## src/rtl/seq_restoring_divider.sv

```systemverilog
// Sequential unsigned restoring divider: one quotient bit per clock,
// start/done handshake, results held until the next accepted request.
module seq_restoring_divider #(
    parameter int WIDTH = 8
) (
    input  logic             Clk,
    input  logic             Reset,
    input  logic             Start,
    input  logic [WIDTH-1:0] Dividend,
    input  logic [WIDTH-1:0] Divisor,
    output logic             Busy,
    output logic             Done,
    output logic [WIDTH-1:0] Quotient,
    output logic [WIDTH-1:0] Remainder,
    output logic             DivByZero
);

    localparam int CW = $clog2(WIDTH);

    typedef enum logic [1:0] {
        IDLE = 2'd0,
        CALC = 2'd1,
        DONE = 2'd2
    } state_t;

    state_t           state_q, state_d;
    logic [WIDTH:0]   p_q, p_d;
    logic [WIDTH-1:0] q_q, q_d;
    logic [WIDTH-1:0] d_q, d_d;
    logic [CW-1:0]    cnt_q, cnt_d;
    logic             busy_q, busy_d;
    logic             done_q, done_d;
    logic [WIDTH-1:0] quot_q, quot_d;
    logic [WIDTH-1:0] rem_q, rem_d;
    logic             dbz_q, dbz_d;

    logic [WIDTH:0]   p_sh;
    logic [WIDTH-1:0] q_sh;
    logic [WIDTH+1:0] trial;
    logic [WIDTH:0]   p_it;
    logic [WIDTH-1:0] q_it;

    always_comb begin
        p_sh  = {p_q[WIDTH-1:0], q_q[WIDTH-1]};
        q_sh  = q_q << 1;
        // Subtract via inverted divisor plus carry-in; bit WIDTH+1 is no-borrow.
        trial = {1'b0, p_sh} + {1'b0, ~{1'b0, d_q}} + (WIDTH+2)'(1);
        if (trial[WIDTH+1]) begin
            p_it = trial[WIDTH:0];
            q_it = q_sh | WIDTH'(1);
        end else begin
            p_it = p_sh;
            q_it = q_sh;
        end
    end

    always_comb begin
        state_d = state_q;
        p_d     = p_q;
        q_d     = q_q;
        d_d     = d_q;
        cnt_d   = cnt_q;
        busy_d  = busy_q;
        done_d  = 1'b0;
        quot_d  = quot_q;
        rem_d   = rem_q;
        dbz_d   = dbz_q;
        unique case (state_q)
            IDLE: begin
                if (Start) begin
                    q_d    = Dividend;
                    d_d    = Divisor;
                    p_d    = '0;
                    cnt_d  = '0;
                    busy_d = 1'b1;
                    if (Divisor == '0) begin
                        state_d = DONE;
                        done_d  = 1'b1;
                        quot_d  = '1;
                        rem_d   = Dividend;
                        dbz_d   = 1'b1;
                    end else begin
                        state_d = CALC;
                    end
                end
            end
            CALC: begin
                p_d   = p_it;
                q_d   = q_it;
                cnt_d = cnt_q + CW'(1);
                if (cnt_q == CW'(WIDTH-1)) begin
                    state_d = DONE;
                    done_d  = 1'b1;
                    quot_d  = q_it;
                    rem_d   = p_it[WIDTH-1:0];
                    dbz_d   = 1'b0;
                end
            end
            DONE: begin
                state_d = IDLE;
                busy_d  = 1'b0;
            end
            default: begin
                state_d = IDLE;
                busy_d  = 1'b0;
            end
        endcase
    end

    always_ff @(posedge Clk or posedge Reset) begin
        if (Reset) begin
            state_q <= IDLE;
            p_q     <= '0;
            q_q     <= '0;
            d_q     <= '0;
            cnt_q   <= '0;
            busy_q  <= 1'b0;
            done_q  <= 1'b0;
            quot_q  <= '0;
            rem_q   <= '0;
            dbz_q   <= 1'b0;
        end else begin
            state_q <= state_d;
            p_q     <= p_d;
            q_q     <= q_d;
            d_q     <= d_d;
            cnt_q   <= cnt_d;
            busy_q  <= busy_d;
            done_q  <= done_d;
            quot_q  <= quot_d;
            rem_q   <= rem_d;
            dbz_q   <= dbz_d;
        end
    end

    assign Busy      = busy_q;
    assign Done      = done_q;
    assign Quotient  = quot_q;
    assign Remainder = rem_q;
    assign DivByZero = dbz_q;

endmodule

```

## config.mk

```make
export PLATFORM = asap7
export DESIGN_NAME = seq_restoring_divider
export DESIGN_NICKNAME = d
export VERILOG_FILES = /design/src/rtl/seq_restoring_divider.sv
export SDC_FILE = /design/constraint.sdc
export NUM_CORES = 1
export LEC_CHECK = 0
export ABC_CLOCK_PERIOD_IN_PS = 370
export BUFFER_PORTS_ARGS = -buffer_cell BUFx2_ASAP7_75t_R
export CORE_ASPECT_RATIO = 0.5
export CORE_MARGIN = 1
export CORE_UTILIZATION = 59
export CORNER = TC
export DETAILED_ROUTE_END_ITERATION = 10
export HOLD_SLACK_MARGIN = 8.0
export PLACE_DENSITY = 0.85
export SYNTH_ARGS = -nofsm -noshare
export SYNTH_HDL_FRONTEND = slang
export SYNTH_SLANG_ARGS = --single-unit
export TNS_END_PERCENT = 1
```

## constraint.sdc

```tcl
# times in ps, capacitances in fF
create_clock -name Clk -period 370 [get_ports Clk]
set_clock_uncertainty 5 [all_clocks]
set_input_delay 18.5 -clock Clk [delete_from_list [all_inputs] [get_ports Clk]]
set_output_delay 18.5 -clock Clk [all_outputs]
set_load 2 [all_outputs]
```

# ---- After elaboration in Yosys (flattened, before gate mapping)
# Cells that the tools add are included.
dict set report word_totals {
  ff_bits 48
  latchBits 0
  ramBits 0
  romBits 0
  input_bits 19
  output_inout_bits 19
  wordCells 58
  n_memories 0
}
dict set report op_classes {
  add_sub_neg 3
  mul 0
  div 0
  order_cmp 0
  eq_ne 5
  n_shift 0
  n_mux 30
  bitwise 2
  n_reduce_logical 8
}
# op count
set ops {}
lappend ops {{8-bit two-way mux} 9}
lappend ops {{8-bit one-hot mux with 2 select lines} 4}
lappend ops {{10-bit by 1-bit adder with 10-bit output (second input constant)} 1}
lappend ops {{9-bit by 9-bit adder with 10-bit output} 1}
lappend ops {{8-bit NOT with 9-bit output} 1}
lappend ops {{8-bit zero test} 1}
lappend ops {{1-bit two-way mux} 8}
lappend ops {{2-bit AND reduction} 4}
lappend ops {{2-bit two-way mux} 3}
lappend ops {{2-bit != test (second input constant)} 3}
lappend ops {{1-bit one-hot mux with 2 select lines} 3}
lappend ops {{3-bit one-hot mux with 2 select lines} 1}
lappend ops {{2-bit one-hot mux with 2 select lines} 1}
lappend ops {{4-bit AND reduction} 1}
lappend ops {{3-bit by 1-bit adder with 3-bit output (second input constant)} 1}
lappend ops {{3-bit equality test (second input constant)} 1}
lappend ops {{3-bit two-way mux} 1}
lappend ops {{2-bit by 1-bit equality test with 1-bit output (second input constant)} 1}
lappend ops {{2-bit zero test} 1}
lappend ops {{2-bit nonzero test} 1}
lappend ops {{1-bit NOT} 1}

# ---- Logic depth before layout (Yosys ltp)
# Gate-level depths: netlist of run 1.
dict set report logic_depth {
  ltp_word 6
  depth_mapped 9
  depth_no_buf 9
}

# ---- Worst setup path before layout of run 1
# OpenSTA, ideal clock, no wires.
dict set report synth_timing {
  path_type {reg2reg}
  startpoint {register p_q[2]}
  endpoint {register rem_q[4] (netlist: Remainder[4])}
  setup_ps 28.5
  arrival_ps 309.9
  required_ps 336.5
  path_slack_ps 26.6
  stages_incl_launch_ff 9
  n_path_buf 1
  synth_period_minus_slack_ps 343.4
  cell_sequence {DFFASRHQNx1 > XNOR2x1 > OA211x2 > OA31x2 > OA211x2 > BUFx6f > OR4x1 > OA31x2 > AOI22x1}
}
dict set report synth_via {
  elab_chain_len 5
}
# element line_no
set synth_rtl {}
lappend synth_rtl {{start, declared} 27} ;# logic [WIDTH:0] p_q, p_d;
lappend synth_rtl {{start signal, assigned} 124} ;# p_q <= p_d;
lappend synth_rtl {{9-bit by 9-bit adder with 10-bit output} 47} ;# trial = {1'b0, p_sh} + {1'b0, ~{1'b0, d_q}} + (WIDTH+2)'(1);
lappend synth_rtl {{10-bit by 1-bit adder with 10-bit output} 47}
lappend synth_rtl {{8-bit two-way mux} 48} ;# if (trial[WIDTH+1]) begin
lappend synth_rtl {{8-bit two-way mux} 91} ;# if (cnt_q == CW'(WIDTH-1)) begin
lappend synth_rtl {{8-bit one-hot mux with 2 select lines} 68} ;# unique case (state_q)
lappend synth_rtl {{end signal, assigned} 131} ;# rem_q <= rem_d;
lappend synth_rtl {{end, declared} 34} ;# logic [WIDTH-1:0] rem_q, rem_d;
# No other way between the ends. The select of a mux whose other input is x is not followed.
# A chain may end at the register's enable or synchronous reset.

# ---- Worst setup path after layout of run 1
dict set report layout_timing {
  startpoint {register d_q[4]}
  endpoint {register rem_q[1] (netlist: Remainder[1])}
}
dict set report layout_via {
  elab_chain_len 6
}
# element line_no
set layout_rtl {}
lappend layout_rtl {{start, declared} 29} ;# logic [WIDTH-1:0] d_q, d_d;
lappend layout_rtl {{start signal, assigned} 115} ;# d_q <= '0;
lappend layout_rtl {{start signal, assigned} 126} ;# d_q <= d_d;
lappend layout_rtl {{8-bit NOT with 9-bit output} 47}
lappend layout_rtl {{9-bit by 9-bit adder with 10-bit output} 47}
lappend layout_rtl {{10-bit by 1-bit adder with 10-bit output} 47}
lappend layout_rtl {{8-bit two-way mux} 48}
lappend layout_rtl {{8-bit two-way mux} 91}
lappend layout_rtl {{8-bit one-hot mux with 2 select lines} 68}
# No other way between the ends. The select of a mux whose other input is x is not followed.

==> results.ini, run 1 <==
[run_status]
status = finished, final reports clean

[routing]
routed_wl_um = 762
drtIter0Drc = 60
antenna_left = 0
firstDrtPassIters = 4
m3_length_um = 369
m2Wirelength_um = 279
viasPerCell = 6.82
wl_per_cell_um = 1.79
vias = 2906
m4_length_um = 92
drc_errors = 0

[setup_path]
critPathTopFamily = compound AO/OA/AOI/OAI gates
crit_path_cell_trace = XNOR2x1, OA211x2, OA31x2, OA211x2, NOR2x2, AND3x1, OA31x2
cpMaxStageDelayCell = DFFASRHQNx1
crit_path_end_kind = register
regToRegStartpoint = d_q[4]
startpoint = d_q[4]
slowest_delay_ps = 80
critPathKind = register to register
cp.required_ps = 407
start_kind = register
cp_data_arrival_time_ps = 383
critPathBufInv = 0
path_max_fanout = 10

[floorplan]
fp.dieW_um = 13.7
die_h_um = 7.85
dieArea_um2 = 108
initial_core_util = 0.611
core_area_um2 = 66.1
rows = 21
pin_count = 38

[job]
max-cap-violations = 0

[logic_synthesis]
yosys_warnings = 1
ys_ff_latch = 48
netlist_area_um2 = 40.4
ys.flop_type = DFFASRHQNx1
synth_cells = 269
synth-seq-area-share = 0.450
synth_async_sr_flop_share = 1.00
synth_area_per_cell_um2 = 0.150
synth.distinct_cells = 35

[sta]
tightest_slew_ps = 218
final-hold-violation-count = 0
finalCritPeriodShare = 0.935
layout_min_cycle_time_ps = 346
relSlewSlack = 0.319
setup-violations-final = 0
setup_tns_ps = 0
clock.fmax_mhz = 2890
rsz0062_at_grt = false
slew_viol_final = 0

[power_and_ir_drop]
power_frac_clock = 0.078
cellLeakagePower_nw = 33.1
max-vdd-ir-drop_mv = 6.48
pwr-share-comb = 0.581
netSwitchingFraction = 0.412
p_int_w = 0.000568
powerDensity_nw_per_um2 = 19700
seq_power_share = 0.341
power.switching_w = 0.000397

[grt]
use_m4 = 0.0290
busiest_layer = M2
grt_max_degree = 49
m2_usage = 0.214
use_m3 = 0.191
grt_pass1_wl_um = 1280
track_usage = 0.0936
first_global_vias = 2721
grt_overflow = 0

[layout]
post_layout_nonfiller_instances = 426
final_nets = 404
area_growth_pct = 21.1
fin_util = 0.740
fill_cells = 339
antenna_cells = 0
final_cell_mix = BUFx2, DFFASRHQNx1, TIEHIx1
final_area_um2 = 48.9
final_common_cell = BUFx2
drive_gt1_frac = 0.404

[place]
placed_cells = 392
io_buffers = 37
dp_hpwl_um = 580
gp_congestion = 0.548
placed_cell_area_um2 = 46.3

[clock_network]
h-tree-depth = 2
cts_tree = built
clockBufferDepth = 2
clock_latency_ps = 58
numCtsBuffers = 5
clk_pin_slew_worst_paths_ps = 27
cts_repair_resize_count = 0
cts_root_buf = BUFx4
cts.sinks = 48

[worst_hold_path]
hold_class = input port to async pin

## Yosys cell counts (2+ instances only)
library cell | count | area, um^2
DFFASRHQNx1 | 48 | 18.2
INVx1 | 40 | 1.75
NAND2x1 | 19 | 1.66
OA21x2 | 19 | 1.94
AOI21x1 | 14 | 1.63
AND2x2 | 13 | 1.14
OA211x2 | 13 | 1.52
AOI22x1 | 11 | 1.60
OR3x1 | 11 | 0.962
OR2x2 | 10 | 0.875
BUFx2 | 8 | 0.583
XNOR2x2 | 7 | 1.12
AND3x1 | 6 | 0.525
AO221x1 | 5 | 0.729
OA31x2 | 5 | 1.09
AO21x1 | 4 | 0.350
OAI21x1 | 4 | 0.467
AO32x1 | 3 | 0.350
MAJx2 | 3 | 0.394
XNOR2x1 | 3 | 0.525
AO22x1 | 2 | 0.262
AOI221x1 | 2 | 0.408
BUFx3 | 2 | 0.175
NOR2x1 | 2 | 0.175
NOR3x1 | 2 | 0.321
OAI22x1 | 2 | 0.292
OR4x1 | 2 | 0.204
XOR2x2 | 2 | 0.321
## worst reg2reg max path: cells and delay by family, from the launching register on
| kind | cells | stage delay (ps) |
|---|---|---|
| DFF | 1 | 80 |
| and+or+nand+nor | 2 | 68 |
| xor gates and xnor gates | 1 | 34 |
| AOI/OAI and AO/OA | 4 | 145 |
## cell type report
type,instances,area (um^2),area share
Clock buffer,5,0.510,0.0104
Multi-Input combinational cell,168,19.4,0.397
Sequential cell,48,18.2,0.372
Tie cell,48,2.10,0.0429
Inverter,41,1.82,0.0372
Clock inverter,2,0.146,0.00298
Tap cell,42,1.22,0.0250
Timing Repair Buffer,72,5.48,0.112
## cells by family after synthesis
family                   synth area share
AND/OR/NAND/NOR                     0.154
flip-flops                          0.450
adder cells (fa/ha/maj)            0.0148
buffers and inverters              0.0671
AO/OA/AOI/OAI                       0.263
XOR/XNOR                           0.0487
other                             0.00108
## metal layers
metal,share of wire,vias to the layer above
M1,-,1096
M2,0.37,1604
M3,0.48,184
M4,0.12,22
M5,0.028,0
M6,0,0
M7,0,-
## power by group through the flow
stage / Clock, W / Sequential [W] / Combinational (W)
6_report: 0.0000749 / 0.000329 / 0.000561
3_5_place_dp: 0 / 0.000334 / 0.000554
2_1_floorplan: 0 / 0.000327 / 0.000468
3_3_place_gp: 0 / 0.000331 / 0.000544
5_1_grt: 0.0000813 / 0.000335 / 0.000586
4_1_cts: 0.0000759 / 0.000329 / 0.000559
## stage by stage
stage               setup WS, ps  hold WS [ps]  total power (W)
floorplan                   26.6          24.2         0.000795
global placement            31.9          41.8         0.000875
detailed placement          27.9          42.2         0.000888
CTS                         26.1          8.08         0.000964
global route                14.8          8.70          0.00100
finish                      23.9          10.1         0.000965
## final timing paths
| kind | to | slack, ps | depth (start not counted) |
|---|---|---|---|
| setup / recovery | Remainder[1] | 24 | 7 |
| hold / removal | Quotient[7] | 10 | 3 |
| setup reg to reg | Remainder[1] | 24 | 7 |
| hold reg to reg | Quotient[2] | 51 | 1 |
| max in group asynchronous | p_q[5] | 293 | 3 |
| min in group Clk | q_q[6] | 11 | 5 |
## registers in the layout, summed over array words and instances (netlist names)
signal,cells
p_q,8
d_q,8
q_q,8
DivByZero,1
Remainder,8
Busy,1
Quotient,8
state_q,2
cnt_q,3
Done,1
## what timing repair did
item,in CTS,in global routing
setup buffers,0,0
hold endpoints to repair,72,1
hold buffers,26,1
No activity file was read; power rests on OpenSTA's default activity.
==> inputs of run 2 (changes only) <==
Settings changed: GPL_TIMING_DRIVEN from default to 0.
==> run 2 against run 1 <==
Non-clock buffer count grew 13. Global-route usage up 0.28 points. Clock power rose by 12%. Core utilization is 1.8 points higher. Fmax is 4.0% lower. Largest power group unchanged. Die area is the same. Via count increased by 1.9%. Sequential share of layout area decreased by 0.89 points. Final cell count grew 3.3%. Sequential power increased by 2%. Critical endpoint unchanged. Count of clock-buffer cells in the layout stayed put. Total power rose by 2.0%.
==> results.ini, run 2 (same netlist as run 1, synthesis figures left out) <==
[layout]
final_cell_mix = BUFx2, DFFASRHQNx1, TIEHIx1
area_growth_pct = 24.1
fin_util = 0.758
final_area_um2 = 50.1
drive_gt1_frac = 0.425
seqCellArea_um2 = 18.2
antenna_cells = 0
multiInputGateArea_um2 = 19.4
fill_cells = 362
final_nets = 417
final_common_cell = BUFx2

[floorplan]
core_area_um2 = 66.1
die_h_um = 7.85
rows = 21
initial_core_util = 0.611
dieArea_um2 = 108
pin_count = 38
fp.dieW_um = 13.7

[worst_hold_path]
hold_class = input port to register
hp-start = Dividend[1]
whs_endpoint = q_q[1]
hold_depth = 5

[sta]
timing.hold.ws_ps = 10.3
layout_min_cycle_time_ps = 361
relSlewSlack = 0.782
clock.fmax_mhz = 2770
tightest_slew_ps = 69.8
setup-violations-final = 0
rsz0062_at_grt = false
setup_tns_ps = 0
slew_viol_final = 0
final-hold-violation-count = 0
finalCritPeriodShare = 0.975

[place]
dp_hpwl_um = 605
io_buffers = 37
placed_cell_area_um2 = 46.7
gp_congestion = 0.546

[power_and_ir_drop]
pwr-share-comb = 0.575
power.switching_w = 0.000408
power_frac_clock = 0.085
netSwitchingFraction = 0.414
seq_power_share = 0.340
cellLeakagePower_nw = 34.6
max-vdd-ir-drop_mv = 6.87
fin_total_pwr_w = 0.000985
p_int_w = 0.000577
powerDensity_nw_per_um2 = 19600

[setup_path]
r2r_setup_slack_ps = 9
start_kind = register
cp.required_ps = 410
critPathKind = register to register
timing.rr.end = Remainder[1]
crit_path_end_kind = register
slowest_delay_ps = 85
regToRegStartpoint = p_q[2]
cp_data_arrival_time_ps = 400
startpoint = p_q[2]
reg2regPathDepth = 8
cpMaxStageDelayCell = DFFASRHQNx1
path_max_fanout = 10
crit_path_cell_trace = XNOR2x1, OA211x2, OA31x2, OA211x2, BUFx6f, NOR2x2, AND3x1, OA31x2

[routing]
routed_wl_um = 784
m4_length_um = 81
viasPerCell = 6.73
m2Wirelength_um = 300
firstDrtPassIters = 3
topRoutingLayerUsed = M5
vias = 2960
drtIter0Drc = 57
drc_errors = 0
m3_length_um = 381
wl_per_cell_um = 1.78
antenna_left = 0

[grt]
grt_max_degree = 33
grt_overflow = 0
track_usage = 0.0964
grt_pass1_wl_um = 1310
first_global_vias = 2773

[clock_network]
clk_pin_slew_worst_paths_ps = 29
clockBufferDepth = 2
cts.sinks = 48
cts_tree = built
clock_latency_ps = 60
h-tree-depth = 2
numCtsBuffers = 5
cts_root_buf = BUFx4

[job]
max-cap-violations = 0

[run_status]
status = finished, final reports clean

run 2: power groups by stage:
| stage | registers [W] | clock network, W | logic (W) |
|---|---|---|---|
| global placement | 0.000337 | 0 | 0.000534 |
| CTS | 0.000334 | 0.0000840 | 0.000565 |
| detailed placement | 0.000339 | 0 | 0.000545 |
| floorplan | 0.000327 | 0 | 0.000468 |
| global route | 0.000339 | 0.0000892 | 0.000591 |
| finish | 0.000334 | 0.0000840 | 0.000566 |
run 2: worst max-delay path by stage:
stage                              end  slack, ps  depth (start not counted)
after CTS                 Remainder[1]         13                          8
after detailed placement  Remainder[4]         13                          8
final                     Remainder[1]          9                          8
after global routing      Remainder[1]          5                          8
after global placement    Remainder[4]         13                          8
after floorplan           Remainder[4]         27                          8
run 2: worst max-delay path, delay by kind of cell, from the launching register on:
family	cells	cell delay, ps
AO/OA/AOI/OAI	4	135
XOR/XNOR	1	34
buffers and inverters	1	22
flip-flops	1	85
AND/OR/NAND/NOR	2	62
run 2: area by class of cell:
cell class / instances / area share
plain buffers: 11 / 0.0180
clock buffers: 5 / 0.0102
clock inverters: 3 / 0.00553
inverters: 41 / 0.0364
multi-input cells: 168 / 0.388
flip-flops and latches: 48 / 0.363
well taps: 42 / 0.0244
tie cells: 48 / 0.0419
repair buffers: 74 / 0.113
run 2: routing by layer:
metal	vias up	global-route usage
M1	1122	-
M2	1648	0.215
M3	165	0.203
M4	25	0.0294
M5	0	0.0249
M6	0	0
M7	-	0
run 2: per-stage QoR:
stage	setup slack, ps	instances
detailed placement	13.2	396
CTS	12.6	440
global placement	13.4	395
global route	4.74	440
finish	9.42	440
floorplan	26.6	316
run 2: what timing repair did:
action	4_1_cts	5_1_grt
endpoints found under the hold margin	41	0
gates resized for setup	0	0
setup buffers	0	0
hold buffers	36	0
==> inputs of run 3 (changes only) <==
Settings changed: CELL_PAD_IN_SITES_DETAIL_PLACEMENT from default to 1, CELL_PAD_IN_SITES_GLOBAL_PLACEMENT from default to 2, CORE_MARGIN 1 to 0.5, CORE_UTILIZATION 59 to 40, PLACE_DENSITY 0.85 to 0.84.
==> run 3 against run 2 <==
Flip-flop and latch count unchanged. Largest cell class unchanged. Count of clock-buffer cells in the layout unchanged. Register-to-register slack about the same. Highest routed layer unchanged.
==> results.ini, run 3 (same netlist as run 1, synthesis figures left out) <==
[routing]
firstDrtPassIters = 2
drtIter0Drc = 74
vias = 2968
routed_wl_um = 834
wl_per_cell_um = 1.86
viasPerCell = 6.61
drc_errors = 0
antenna_left = 0

[layout]
drive_gt1_frac = 0.423
fin_util = 0.507
multiInputGateArea_um2 = 19.4
seqCellArea_um2 = 18.2
area_growth_pct = 24.6
final_nets = 417
final_common_cell = BUFx2
final_area_um2 = 50.3
post_layout_nonfiller_instances = 449
antenna_cells = 0
fill_cells = 690
final_cell_mix = BUFx2, DFFASRHQNx1, TIEHIx1

[power_and_ir_drop]
seq_power_share = 0.345
p_int_w = 0.000569
fin_total_pwr_w = 0.000968
pwr-share-comb = 0.577
power_frac_clock = 0.078
cellLeakagePower_nw = 34.6
max-vdd-ir-drop_mv = 4.11
power.switching_w = 0.000400
netSwitchingFraction = 0.413
powerDensity_nw_per_um2 = 19200

[setup_path]
endpoint = Remainder[1]
start_kind = register
crit_path_end_kind = register
path_max_fanout = 10
critPathKind = register to register
regToRegStartpoint = p_q[3]
cp.required_ps = 407
cp_data_arrival_time_ps = 396
startpoint = p_q[3]
reg2regPathDepth = 8
r2r_setup_slack_ps = 10
timing.rr.end = Remainder[1]

[floorplan]
rows = 26
core_area_um2 = 99.3
fp.dieW_um = 15.2
pin_count = 38
die_h_um = 8.11
initial_core_util = 0.407
dieArea_um2 = 123

[clock_network]
clock_latency_ps = 58
clockBufferDepth = 2
cts_root_buf = BUFx4
cts_repair_resize_count = 0
cts_tree = built
cts.sinks = 48
h-tree-depth = 2
clk_pin_slew_worst_paths_ps = 27
numCtsBuffers = 5

[run_status]
status = finished, final reports clean

[job]
max-cap-violations = 0

[sta]
setup-violations-final = 0
slew_viol_final = 0
setup_ws_ps = 10.3
clock.fmax_mhz = 2780
finalCritPeriodShare = 0.972
tightest_slew_ps = 120
final-hold-violation-count = 0
layout_min_cycle_time_ps = 360
relSlewSlack = 0.625

[grt]
first_global_vias = 2703
grt_pass1_wl_um = 1340
track_usage = 0.0865
grt_max_degree = 27
grt_overflow = 0

[place]
placed_cells = 406
gp_congestion = 0.545
io_buffers = 37
dp_hpwl_um = 642
placed_cell_area_um2 = 47.0
pre_cts_slack_ps = 9.85

[worst_hold_path]
hold_class = input port to async pin

==> run 3: cell types whose count changed in the layout (fill, tap and decap cells not counted) <==
cell and delta:
INVx3 +1, BUFx2 -3, BUFx3 +3, INVx5 -2
==> run 3: power by group through the flow <==
stage | logic (W) | registers [W] | clock network, W
final | 0.000559 | 0.000334 | 0.0000758
after global routing | 0.000584 | 0.000340 | 0.0000821
after CTS | 0.000553 | 0.000335 | 0.0000770
after detailed placement | 0.000548 | 0.000340 | 0
after global placement | 0.000540 | 0.000338 | 0
after floorplan | 0.000468 | 0.000327 | 0
==> run 3: worst min-delay path by stage <==
stage | startpoint | endpoint | slack (ps) | depth (start not counted)
floorplan | Divisor[6] | d_q[6] | 24 | 1
finish | Reset | Quotient[1] | 10 | 4
global placement | Divisor[0] | d_q[0] | 42 | 2
CTS | Divisor[0] | d_q[0] | 8 | 4
global route | Start | cnt_q[2] | 11 | 5
detailed placement | Divisor[0] | d_q[0] | 42 | 2
==> run 3: final cells by class <==
class                      count  share of cell area
tap                           52              0.0301
inverter                      41              0.0362
multi-input combinational    168               0.386
sequential                    48               0.362
tie                           48              0.0417
buffer                        11              0.0180
clock inverter                 2             0.00290
clock buffer                   5              0.0101
timing repair buffer          74               0.113
==> run 3: metal layers <==
metal,wire [um],vias to the layer above,share of wire,global-route usage
M4,67,19,0.080,0.0262
M2,368,1694,0.44,0.226
M6,0,0,0,0
M3,382,134,0.46,0.154
M1,-,1121,-,-
M5,16,0,0.019,0.0195
M7,0,-,0,0
==> run 3: worst max-delay path, stage by stage, from the launching register on <==
cell and delay (ps):
DFFASRHQNx1 83, XNOR2x1 34, OA211x2 39, OA31x2 32, OA211x2 34, BUFx6f 23, NOR2x2 27, AND3x1 34
OA31x2 29
==> run 3: per-stage QoR <==
| step | hold WS [ps] | setup TNS [ps] |
|---|---|---|
| 2_1_floorplan | 24.2 | 0 |
| 3_3_place_gp | 42.0 | 0 |
| 3_5_place_dp | 41.9 | 0 |
| 4_1_cts | 8.20 | 0 |
| 5_1_grt | 11.3 | -0.357 |
| 6_report | 10.2 | 0 |
==> run 3: what timing repair did <==
| action | in CTS | in global routing |
|---|---|---|
| endpoints found under the setup margin | 0 | 1 |
| hold buffers | 26 | 7 |
| endpoints found under the hold margin | 51 | 7 |
| setup buffers | 0 | 3 |
